**src/rtl/btn_debounce.sv**
```systemverilog
// btn_debounce
// Conditions one asynchronous push-button pin for the system clock domain.
// The pin is optionally inverted so that 1 always means "pressed". It is then
// synchronised and filtered by a four-state debounce FSM. The block produces:
//   btn_o     - clean, debounced level
//   press_o   - one-cycle pulse on an accepted press
//   release_o - one-cycle pulse on an accepted release
//   long_o    - one-cycle pulse after the button has been held long enough
// All outputs are registered. The three pulses come from distinct FSM states,
// so they can never be high in the same cycle.

module btn_debounce #(
    parameter int DEBOUNCE_CYCLES = 1_000_000,
    parameter int LONG_CYCLES     = 100_000_000,
    parameter int ACTIVE_HIGH     = 1
) (
    input  logic clk_i,
    input  logic rst_ni,
    input  logic btn_i,
    output logic btn_o,
    output logic press_o,
    output logic release_o,
    output logic long_o
);

    // Counter widths. LONG_CYCLES = 0 disables the long-press feature, but the
    // long counter still needs at least one bit to stay a legal vector.
    localparam int DB_W   = (DEBOUNCE_CYCLES > 0) ? $clog2(DEBOUNCE_CYCLES + 1) : 1;
    localparam int LONG_W = (LONG_CYCLES > 0) ? $clog2(LONG_CYCLES + 1) : 1;

    localparam logic [DB_W-1:0]   DB_MAX   = DB_W'(DEBOUNCE_CYCLES);
    localparam logic [LONG_W-1:0] LONG_MAX = LONG_W'(LONG_CYCLES);
    // Value the long counter holds on the edge where it steps onto LONG_MAX.
    localparam logic [LONG_W-1:0] LONG_PRE = LONG_W'((LONG_CYCLES > 0) ? LONG_CYCLES - 1 : 0);

    typedef enum logic [1:0] {
        RELEASED,
        PRESS_PEND,
        PRESSED,
        RELEASE_PEND
    } state_t;

    state_t              state;
    logic [DB_W-1:0]     db_cnt;
    logic [LONG_W-1:0]   long_cnt;
    logic                pin_lvl;
    logic                sync_p0;
    logic                sync_p1;

    // Normalise polarity before the synchroniser so that 1 always means pressed.
    assign pin_lvl = (ACTIVE_HIGH != 0) ? btn_i : ~btn_i;

    // Two-flop synchroniser. Both flops reset to the released level.
    always_ff @(posedge clk_i or negedge rst_ni) begin
        if (!rst_ni) begin
            sync_p0 <= 1'b0;
            sync_p1 <= 1'b0;
        end else begin
            sync_p0 <= pin_lvl;
            sync_p1 <= sync_p0;
        end
    end

    // Debounce FSM, stability and long-press counters, and registered outputs.
    always_ff @(posedge clk_i or negedge rst_ni) begin
        if (!rst_ni) begin
            state     <= RELEASED;
            db_cnt    <= '0;
            long_cnt  <= '0;
            btn_o     <= 1'b0;
            press_o   <= 1'b0;
            release_o <= 1'b0;
            long_o    <= 1'b0;
        end else begin
            press_o   <= 1'b0;
            release_o <= 1'b0;
            long_o    <= 1'b0;
            case (state)
                RELEASED: begin
                    if (sync_p1) begin
                        state  <= PRESS_PEND;
                        db_cnt <= DB_W'(1);
                    end
                end

                PRESS_PEND: begin
                    if (!sync_p1) begin
                        // Bounce: drop the candidate completely, no partial credit.
                        state  <= RELEASED;
                        db_cnt <= '0;
                    end else if (db_cnt == DB_MAX) begin
                        state    <= PRESSED;
                        btn_o    <= 1'b1;
                        press_o  <= 1'b1;
                        long_cnt <= '0;
                        db_cnt   <= '0;
                    end else begin
                        db_cnt <= db_cnt + 1'b1;
                    end
                end

                PRESSED: begin
                    // Hold time only accrues here; it saturates at LONG_MAX, so
                    // long_o fires exactly once per press.
                    if ((LONG_CYCLES != 0) && (long_cnt != LONG_MAX)) begin
                        long_cnt <= long_cnt + 1'b1;
                        if (long_cnt == LONG_PRE) begin
                            long_o <= 1'b1;
                        end
                    end
                    if (!sync_p1) begin
                        state  <= RELEASE_PEND;
                        db_cnt <= DB_W'(1);
                    end
                end

                RELEASE_PEND: begin
                    // btn_o stays high and the long counter is frozen while a
                    // release is being qualified.
                    if (sync_p1) begin
                        state  <= PRESSED;
                        db_cnt <= '0;
                    end else if (db_cnt == DB_MAX) begin
                        state     <= RELEASED;
                        btn_o     <= 1'b0;
                        release_o <= 1'b1;
                        db_cnt    <= '0;
                    end else begin
                        db_cnt <= db_cnt + 1'b1;
                    end
                end

                default: begin
                    state  <= RELEASED;
                    db_cnt <= '0;
                end
            endcase
        end
    end

endmodule

```
**config.mk**
```make
export PLATFORM = ihp-sg13g2
export DESIGN_NAME = btn_debounce
export DESIGN_NICKNAME = d
export VERILOG_FILES = /design/src/rtl/btn_debounce.sv
export SDC_FILE = /design/constraint.sdc
export NUM_CORES = 1
export LEC_CHECK = 0
export BUFFER_PORTS_ARGS = -buffer_cell sg13g2_buf_2
export CAP_MARGIN = 25
export CELL_PAD_IN_SITES_DETAIL_PLACEMENT = 1
export CELL_PAD_IN_SITES_GLOBAL_PLACEMENT = 2
export CORE_AREA = 18 18 162 108
export DETAILED_ROUTE_END_ITERATION = 8
export DIE_AREA = 0 0 180 126
export PLACE_DENSITY_LB_ADDON = 0.12
export SLEW_MARGIN = 25
export SYNTH_ARGS = -nofsm -noshare
export SYNTH_HDL_FRONTEND = slang
export SYNTH_SLANG_ARGS = --single-unit
export TNS_END_PERCENT = 1
```
**constraint.sdc**
```tcl
create_clock -name clk_i -period 3.6 [get_ports clk_i]
set_input_delay 0.18 -clock clk_i [delete_from_list [all_inputs] [get_ports clk_i]]
set_output_delay 0.18 -clock clk_i [all_outputs]
set_load 0.01 [all_outputs]
```
Word-level counts from Yosys, hierarchy flattened
Index checks and enable logic that the tools add are counted.

storage, ports and cells
  register bits after elaboration = 55
  output and inout bits = 4
  logic and storage cells = 63

operators by class
  $add $sub $neg = 2
  eq/ne operators = 15
  mux-type cells = 30
  reduce and logical (&&, ||, !) cells = 7

operator list
  operator                 number
  $mux W20                 5
  $mux W27                 3
  $pmux W20 S4             1
  $pmux W27 S2             1
  $add A27 B1 Y27 const B  1
  $eq A27 B27 Y1 const B   1
  $ne A27 B27 Y1 const B   1
  $add A20 B1 Y20 const B  1
  $eq A20 B20 Y1 const B   1
  $ne A2 B2 Y1 const B     7
  $mux W1                  12
  $mux W2                  6
  $pmux W2 S4              1
  $reduce_and A4 Y1        2
  $ne A3 B3 Y1 const B     2
  $reduce_and A5 Y1        1
  $eq A2 B2 Y1 const B     2
  $reduce_bool A2 Y1       2
  $eq A2 B1 Y1 const B     1
  $logic_not A2 Y1         1
  $pmux W1 S2              1
  $reduce_and A2 Y1        1

Longest topological paths before layout
Gate-level depths: netlist of run 1.

  depth in word-level cells = 4
  gate-level depth with buffers = 7

Worst setup path before layout of run 1
OpenSTA, ideal clock, no wires.

  kind = register to register
  from = register long_cnt[10]
  to = register long_cnt[20]
  library setup time = 0.116 ns
  data arrival time = 1.192 ns
  path slack = 2.292 ns
  stages on the path, launching flop included = 8
  period minus slack after synthesis = 1.308 ns
  path through = dfrbpq_1 -> nor4_2 -> nand4_1 -> or4_1 -> buf_1 -> buf_2 -> a221oi_1 -> or3_1

on the way
  longest elaborated chain between the ends = 3
  elaborated cells between the ends (all ways) = 6
  classes of those cells = 1 x add/sub; 2 x eq/ne; 2 x mux; 1 x reduce/logical

ends and longest elaborated chain
  element                                                   RTL line  text
  from (decl)                                               45        logic [LONG_W-1:0] long_cnt;
  from (signal assigned)                                    106       long_cnt <= long_cnt + 1'b1;
  $add A27 B1 Y27 / $ne A27 B27 Y1 (equally long branches)  106, 105
  $mux W27 / $ne A2 B2 Y1 (equally long branches)           --
  $pmux W27 S2 / $reduce_and A4 Y1 (equally long branches)  --

Several ways; a longest one is shown, not always the timed one. The select of a mux whose other input is x is not followed.
A chain may end at the register's enable or synchronous reset.

Worst setup path in the final report of run 1
  from = register db_cnt[14]
  to = register long_cnt[17]

on the way
  longest elaborated chain between the ends = 3

ends and longest elaborated chain
  element                      RTL line  text
  from (decl)                  44        logic [DB_W-1:0] db_cnt;
  from (signal assigned)       98        db_cnt <= db_cnt + 1'b1;
  from (signal assigned)       129       db_cnt <= db_cnt + 1'b1;
  $eq A20 B20 Y1               91        end else if (db_cnt == DB_MAX) begin
  $ne A2 B2 Y1 (no line)       --
  $reduce_and A4 Y1 (no line)  --

No other way between the ends.

==> flow_metrics.tcl, run 1 <==
set metrics [dict create \
    hold_depth 1 \
    required_ps 3650 \
    final_antenna_net_count 0 \
    yosysMostFrequentCell "dfrbpq_1" \
    clock_power_share 0.281 \
    synth_top_cell_by_area "dfrbpq_1" \
    synthTopCellsByArea "dfrbpq_1 49%, nor2_1 4.6%, nand4_1 4.3%, xor2_1 3.7%, nand2_1 3.4%" \
    synth_area_mm2 0.00552 \
    tightest_slew_ps 434 \
    design_area_mm2 0.00587 \
    hpwl_um 8130 \
    core_mm2 0.0125 \
    start_kind "register" \
    post-route-period-util 0.480 \
    tns_ps 0 \
    grt_remaining_overflow 0 \
    taps 0 \
    syn_inst 335 \
    path_depth 6 \
    cts_hold_buf 0 \
    gp_congestion 0.460 \
    drc 0 \
    ys.flop_type "dfrbpq_1" \
    ys_seq_elements 55 \
    leakagePower_nw 402 \
    grt_max_degree 9 \
    num_rows 23 \
    skew_ps 5.31 \
    hold_viol 0 \
    ir_drop_mv 1.93 \
    yosys_warnings 1 \
    slew_violations 0 \
    worst-r2r-cell-count 6 \
    cts_buffer_depth 2 \
    synth_common_cells "55 x dfrbpq_1, 35 x nor2_1, 26 x nand2_1" \
    p_per_area_mw_per_mm2 205 \
    combPwrFrac 0.025 \
    wl_um 10600 \
    grt_pass1_wl_um 17300 \
    htree_levels 3 \
    synth.distinct_cells 30 \
    relSlewSlack 0.827 \
    hold_class "input pin to register" \
    syn_to_final_growth_pct 6.41 \
    cts-root-buf "buf_8" \
    setup_violations 0 \
    wl_metal4_um 68 \
    setup.worst_path.class "register to register" \
    cts_num_sinks 55 \
    switching_share 0.149 \
    yosysTopAreaCellShare 0.488 \
    rsz0062_at_grt "false" \
    cts_setup_buffers 0 \
    max_freq_mhz 578 \
    antenna_found_initial 0 \
    insertion_delay_ps 180 \
    place_area_mm2 0.00565 \
    end_kind "register" \
    numCtsBuffers 9 \
    fanout_violations 0 \
    syn_avg_cell_area_um2 16.5 \
    cp_max_fo 8 \
    die-area_mm2 0.0227 \
    path_cells "nor2b_1 > nand4_1 > nor4_2 > buf_1 > nand2b_1 > o21ai_1" \
    vias 2515 \
    cts_tree "built" \
    n_antenna_cell 0 \
    routed-wl-metal3_um 5890 \
    critPathBufInv 1 \
    path_clk_slew_ps 30 \
    p_switching_mw 0.179 \
    drive_gt1_frac 0.0689 \
    cts.repair.resized 0 \
    internal_power_mw 1.02 \
    fin_crit_ps 1730 \
    viasPerCell 6.93 \
    ys_seq_area_frac 0.488 \
    first_global_vias 2840 \
    finalNetCount 367 \
    portBuffers 6 \
    status "completed" \
    seqPwrFrac 0.695 \
    max_cap_viol_count 0 \
    track_usage 0.0662 \
    wl_metal2_um 4620 \
    die_width_um 180 \
    die_y_um 126 \
    arrival_ps 1780 \
    io_pins 7 \
    drtPass1Iterations 4 \
    drt_iter0_markers 92 \
    initial_core_util 0.442 \
    routedWlPerCell_um 29.1 \
    crit_family "simple AND/OR/NAND/NOR gates" \
    max_stage_delay_ps 450 \
    syn-num-nets 338 \
    cpMaxStageDelayCell "nor4_2" \
]
==> cells in the final DEF, fill, tap and decap left out <==
cell type / netlist / routed
or2_1: 1 / 1
xor2_1: 14 / 14
buf_8: 0 / 9
nand2b_1: 3 / 3
a21o_1: 2 / 2
a21oi_1: 13 / 13
nand3b_1: 5 / 5
and3_2: 1 / 1
nand3_1: 20 / 20
a22oi_1: 2 / 2
nor2_1: 35 / 35
nand4_1: 22 / 22
nor4_2: 7 / 7
or3_1: 6 / 6
or4_1: 5 / 5
mux2_1: 6 / 6
nor3_1: 13 / 13
nand2_1: 26 / 26
inv_2: 1 / 1
dfrbpq_1: 55 / 55
buf_1: 7 / 22
and4_1: 8 / 8
and2_1: 5 / 5
inv_1: 20 / 21
nor2b_1: 10 / 10
o21ai_1: 20 / 20
nor4_1: 11 / 11
a221oi_1: 7 / 7
or3_2: 1 / 1
buf_2: 3 / 6
xnor2_1: 6 / 6
==> worst paths after layout <==
kind / from / end / slack (ps)
setup / recovery: db_cnt[14] / long_cnt[17] / 1870
hold / removal: btn_i / sync_p0 / 90
setup reg to reg: db_cnt[14] / long_cnt[17] / 1870
hold reg to reg: sync_p0 / sync_p1 / 190
max in group asynchronous: rst_ni / db_cnt[15] / 2410
min in group asynchronous: rst_ni / long_cnt[4] / 190
==> per-layer routing <==
layer	part of all wire	up-vias	global-route usage
Metal5	0	-	0
Metal4	0.0064	0	0
Metal3	0.56	17	0.129
Metal2	0.44	1182	0.135
Metal1	-	1316	-
==> per-stage QoR <==
stage	power (mW)	util	hold slack (ps)	std cells	worst slack [ps]
global placement	0.873	0.453	185	353	1880
CTS	1.21	0.471	77.2	363	1830
detailed placement	0.873	0.453	186	353	1850
finish	1.20	0.471	92.3	363	1870
floorplan	0.856	-	184	335	2290
global route	1.23	0.471	74.9	363	1680
==> power groups by stage <==
stage	clock network [mW]	logic [mW]	registers, mW
finish	0.337	0.0295	0.835
global placement	0	0.0292	0.843
detailed placement	0	0.0297	0.843
floorplan	0	0.0133	0.843
global route	0.365	0.0334	0.835
CTS	0.344	0.0300	0.835
==> cell families after synthesis <==
group,Yosys count,synth area share
flip-flops,55,0.488
multiplexers,6,0.0197
buffers and inverters,31,0.0352
AND/OR/NAND/NOR,179,0.323
AO/OA/AOI/OAI,44,0.0812
XOR/XNOR,20,0.0526
==> flip-flops by register name (all words and copies together), names as in the netlist <==
signal     flops
btn_o          1
db_cnt        20
long_cnt      27
long_o         1
press_o        1
release_o      1
state          2
sync_p0        1
sync_p1        1
==> cell type report <==
cell class              count  area, um^2
clock inverters             1        5.44
repair buffers             28         214
flip-flops and latches     55        2690
multi-input cells         249        2630
fillers                   841        6610
inverters                  21         116
clock buffers               9         212
Power figures use the tool's default switching activity.
==> inputs of run 2 (changes only) <==
CORE_AREA = 18 18 175 116   (was 18 18 162 108)
DIE_AREA = 0 0 193 134   (was 0 0 180 126)
clock period = 1.5 ns   (was 3.6 ns; I/O delays follow)
==> run 2 against run 1 <==
  * Clock skew is 1.2 ps lower
  * Flip-flop and latch count stayed put
  * Sequential power is 140% higher
  * Combinational power grew to 2.7 times the previous value
  * First-iteration DRC count is 54% higher
  * Via count is 6.9% higher
  * Count of clock-buffer cells in the layout stayed put
  * Routed wire length is 11% higher
  * Clock power is 140% higher
  * Die area is 14% higher
==> flow_metrics.tcl, run 2 (same netlist as run 1, synthesis figures left out) <==
set metrics [dict create \
    track_usage 0.0641 \
    grt_remaining_overflow 0 \
    gp_congestion 0.466 \
    cp_max_fo 6 \
    wl_um 11700 \
    first_global_vias 3027 \
    arrival_ps 1530 \
    crit_family "simple AND/OR/NAND/NOR gates" \
    start_kind "register" \
    setup_violations 0 \
    setup.worst_path.class "register to register" \
    die_y_um 134 \
    skew_ps 4.15 \
    regToRegSetupSlack_ps 30 \
    portBuffers 6 \
    hpwl_um 8980 \
    required_ps 1560 \
    ir_drop_mv 6.94 \
    slew_violations 0 \
    crit_end "long_cnt[23]" \
    hold_class "input pin to asynchronous set/reset pin" \
    vias 2688 \
    worst-r2r-cell-count 6 \
    numCtsBuffers 9 \
    max_freq_mhz 680 \
    max_stage_delay_ps 310 \
    fin_crit_ps 1470 \
    cts_num_sinks 55 \
    cpMostUsedCell "or4_1" \
    layout_common_cells "52 x dfrbpq_1, 45 x buf_1, 35 x nor2_1" \
    cp-startpoint "long_cnt[24]" \
    antenna_found_initial 0 \
    path_depth 6 \
    max_cap_viol_count 0 \
    viasPerCell 6.65 \
    fanout_violations 0 \
    largest_register_ff_count 27 \
    io_pins 7 \
    largest_register "long_cnt" \
    place_area_mm2 0.00595 \
    r2r-start "long_cnt[24]" \
    p_per_area_mw_per_mm2 462 \
    end_kind "register" \
    die_width_um 193 \
    relSlewSlack 0.868 \
    drtPass1Iterations 4 \
    status "completed" \
    core_mm2 0.0148 \
    final_antenna_net_count 0 \
    hold_viol 0 \
    cts_tree "built" \
    tightest_slew_ps 330 \
    leakagePower_nw 519 \
    htree_levels 3 \
    finalNetCount 408 \
    post-route-period-util 0.980 \
    final_common_cell "dfrbpq_1" \
    insertion_delay_ps 180 \
    routedWlPerCell_um 29.0 \
    num_rows 25 \
    cpMaxStageDelayCell "or4_1" \
    taps 0 \
    syn_to_final_growth_pct 13.7 \
    top_regs "long_cnt: 27 flops, db_cnt: 20 flops, state: 2 flops" \
    r2r_end "long_cnt[23]" \
    drc 0 \
    path_cells "nand3_1 > or4_1 > or4_1 > buf_2 > a221oi_1 > or3_1" \
    cts-root-buf "buf_8" \
    cts_buffer_depth 2 \
    initial_core_util 0.373 \
    die-area_mm2 0.0259 \
    design_area_mm2 0.00628 \
    drt_iter0_markers 142 \
    grt_max_degree 9 \
    critPathBufInv 1 \
    path_clk_slew_ps 30 \
    grt_pass1_wl_um 18700 \
    drive_gt1_frac 0.124 \
    rsz0062_at_grt "true" \
    n_antenna_cell 0 \
    timing.hold.ws_ps 109 \
]
## run 2: how the worst min path moves through the flow
stage,from,endpoint,slack [ps],cells past startpoint
floorplan,btn_i,sync_p0,110,0
global route,rst_ni,long_cnt[2],100,1
finish,rst_ni,long_cnt[2],110,1
detailed placement,btn_i,sync_p0,170,1
CTS,rst_ni,long_cnt[2],110,1
global placement,btn_i,sync_p0,170,1
## run 2: final cells by class
class,count,area (um^2)
fill,1039,8510
sequential,55,2700
multi-input combinational,249,2670
timing repair buffer,69,577
clock buffer,9,212
inverter,21,116
clock inverter,1,5.44
## run 2: what timing repair did
action,in CTS,in global routing
resized for setup,1,10
hold buffers,1,0
setup buffers,1,4
setup endpoints to repair,12,19
pin swaps,3,8
cloned,0,0
hold endpoints to repair,1,0
## run 2: power by group
part | switching (mW) | total, mW | internal (mW)
combinational | 0.0556 | 0.0792 | 0.0236
clock | 0.372 | 0.816 | 0.444
sequential | 0.0130 | 2.01 | 1.99
## run 2: worst register-to-register path: cells and delay by family (launching register included)
| kind | cells | stage delay (ps) |
|---|---|---|
| simple gates | 4 | 850 |
| buf+inv | 1 | 150 |
| compound gates | 1 | 140 |
| flops | 1 | 220 |
## run 2: stage by stage
stage | power (mW) | TNS, ps | util | cells | worst slack [ps]
floorplan | 2.05 | 0 | - | 335 | 192
global placement | 2.10 | -78.7 | 0.402 | 388 | -14.0
detailed placement | 2.10 | -62.5 | 0.402 | 388 | -23.1
CTS | 2.93 | 0 | 0.419 | 400 | 15.9
global route | 2.99 | -31.3 | 0.424 | 404 | -18.0
finish | 2.90 | 0 | 0.424 | 404 | 30.0
## run 2: metal layers
layer	vias up	part of all wire	track usage	wire (um)
Metal1	1395	-	-	-
Metal2	1279	0.43	0.124	5090
Metal3	14	0.56	0.130	6580
Metal4	0	0.0052	0	61
Metal5	-	0	0	0
==> inputs of run 3 (changes only) <==
BUFFER_PORTS_ARGS = -buffer_cell sg13g2_buf_1   (was -buffer_cell sg13g2_buf_2)
==> run 3 against run 2 <==
  * Via count shrank 2.5%
  * Worst setup slack better by 72 ps
  * Critical path type unchanged
  * Combinational power is 9.1% higher
  * Hold slack improved by 84 ps
  * Largest power group unchanged
  * Die area unchanged
  * Utilization shrank 0.69 points
==> flow_metrics.tcl, run 3 (same netlist as run 1, synthesis figures left out) <==
set metrics [dict create \
    place_area_mm2 0.00591 \
    setup_violations 0 \
    leakagePower_nw 529 \
    finalNetCount 400 \
    drt_iter0_markers 95 \
    r2r-start "long_cnt[10]" \
    first_global_vias 2855 \
    min-delay-start "sync_p0" \
    drtPass1Iterations 4 \
    grtUsagemetal4 0 \
    n_antenna_cell 0 \
    arrival_ps 1460 \
    numCtsBuffers 9 \
    grt_remaining_overflow 0 \
    skew_ps 3.90 \
    cp_max_fo 6 \
    die_y_um 134 \
    rsz0062_at_grt "false" \
    post-route-period-util 0.932 \
    critPathBufInv 1 \
    fin_cells 396 \
    relSlewSlack 0.866 \
    drc 0 \
    die-area_mm2 0.0259 \
    final_common_cell "dfrbpq_1" \
    wl_metal4_um 20 \
    hold_viol 0 \
    design_area_mm2 0.00617 \
    die_width_um 193 \
    routed-wl-metal3_um 6270 \
    largest_register "long_cnt" \
    portBuffers 6 \
    ir_drop_mv 2.93 \
    start_kind "register" \
    gp_congestion 0.463 \
    vias 2620 \
    layout_common_cells "53 x dfrbpq_1, 42 x buf_1, 35 x nor2_1" \
    drive_gt1_frac 0.101 \
    status "completed" \
    cts_num_sinks 55 \
    htree_levels 3 \
    path_cells "nor4_2 > nand4_1 > nor4_2 > buf_2 > nor3_1 > mux2_1" \
    placedCellCount 384 \
    r2r_end "long_cnt[3]" \
    hold_class "register to register" \
    p_per_area_mw_per_mm2 468 \
    fanout_violations 0 \
    grt_use_metal2 0.123 \
    io_pins 7 \
    fillers 1026 \
    top_regs "long_cnt: 27 flops, db_cnt: 20 flops, state: 2 flops" \
    cts_buffer_depth 2 \
    cpMostUsedCell "nor4_2" \
    tns_ps 0 \
    initial_core_util 0.373 \
    routedWlPerCell_um 28.3 \
    wl_metal2_um 4910 \
    taps 0 \
    holdPathEnd "sync_p1" \
    tightest_slew_ps 335 \
    grt_pass1_wl_um 18200 \
    hpwl_um 8710 \
    largest_register_ff_count 27 \
    grt_max_degree 9 \
    crit_family "simple AND/OR/NAND/NOR gates" \
    required_ps 1570 \
    antenna_found_initial 0 \
    worst-r2r-cell-count 6 \
    insertion_delay_ps 180 \
    track_usage 0.0625 \
    max_freq_mhz 715 \
    cts_tree "built" \
    cts-root-buf "buf_8" \
    syn_to_final_growth_pct 11.9 \
    hold_depth 0 \
    fin_crit_ps 1400 \
    end_kind "register" \
    cpMaxStageDelayCell "nor4_2" \
    gr-usage-metal3 0.126 \
    core_mm2 0.0148 \
    path_clk_slew_ps 30 \
    wl_um 11200 \
    max_stage_delay_ps 270 \
    regToRegSetupSlack_ps 100 \
    num_rows 25 \
    viasPerCell 6.62 \
    setup.worst_path.class "register to register" \
    slew_violations 0 \
    grt_busiest_layer "Metal3" \
    final_antenna_net_count 0 \
    max_cap_viol_count 0 \
]
## run 3: worst max path at each step
stage	startpoint	endpoint	cells after the start
final	long_cnt[10]	long_cnt[3]	6
after global routing	db_cnt[8]	db_cnt[19]	5
after CTS	db_cnt[11]	long_cnt[8]	7
after detailed placement	db_cnt[11]	long_cnt[8]	7
after global placement	long_cnt[10]	long_cnt[22]	6
after floorplan	long_cnt[10]	long_cnt[20]	7
## run 3: area by class of cell
type / instances / area (um^2) / area share
multi-input combinational: 249 / 2630 / 0.426
inverter: 21 / 116 / 0.0188
sequential: 55 / 2700 / 0.437
clock inverter: 1 / 5.44 / 0.000882
clock buffer: 9 / 212 / 0.0344
timing repair buffer: 61 / 510 / 0.0826
## run 3: metal layers
metal,up-vias,part of all wire
Metal4,0,0.0018
Metal2,1230,0.44
Metal3,4,0.56
Metal1,1386,-
Metal5,-,0
## run 3: metrics by stage
step	power, mW	setup WS, ps	utilization	hold slack [ps]
2_1_floorplan	2.05	192	-	107
3_3_place_gp	2.10	82.8	0.400	162
3_5_place_dp	2.10	63.3	0.400	160
4_1_cts	2.91	45.4	0.415	194
5_1_grt	2.98	2.12	0.418	203
6_report	2.89	102	0.418	192
## run 3: repair_timing
item / CTS / global route
setup endpoints to repair: 0 / 29
hold endpoints to repair: 1 / 0
hold buffers: 1 / 0
setup buffers: 0 / 1
gates resized for setup: 0 / 8
## run 3: worst reg2reg max path, delay by kind of cell (launching register included)
| kind | cells | stage delay [ps] |
|---|---|---|
| buffers and inverters | 1 | 190 |
| DFF | 1 | 220 |
| muxes | 1 | 140 |
| and+or+nand+nor | 4 | 740 |
## run 3: report_power, final
part	internal [mW]	switching (mW)	total (mW)
clock	0.444	0.360	0.804
combinational	0.0256	0.0608	0.0864
sequential	1.99	0.00540	2.00
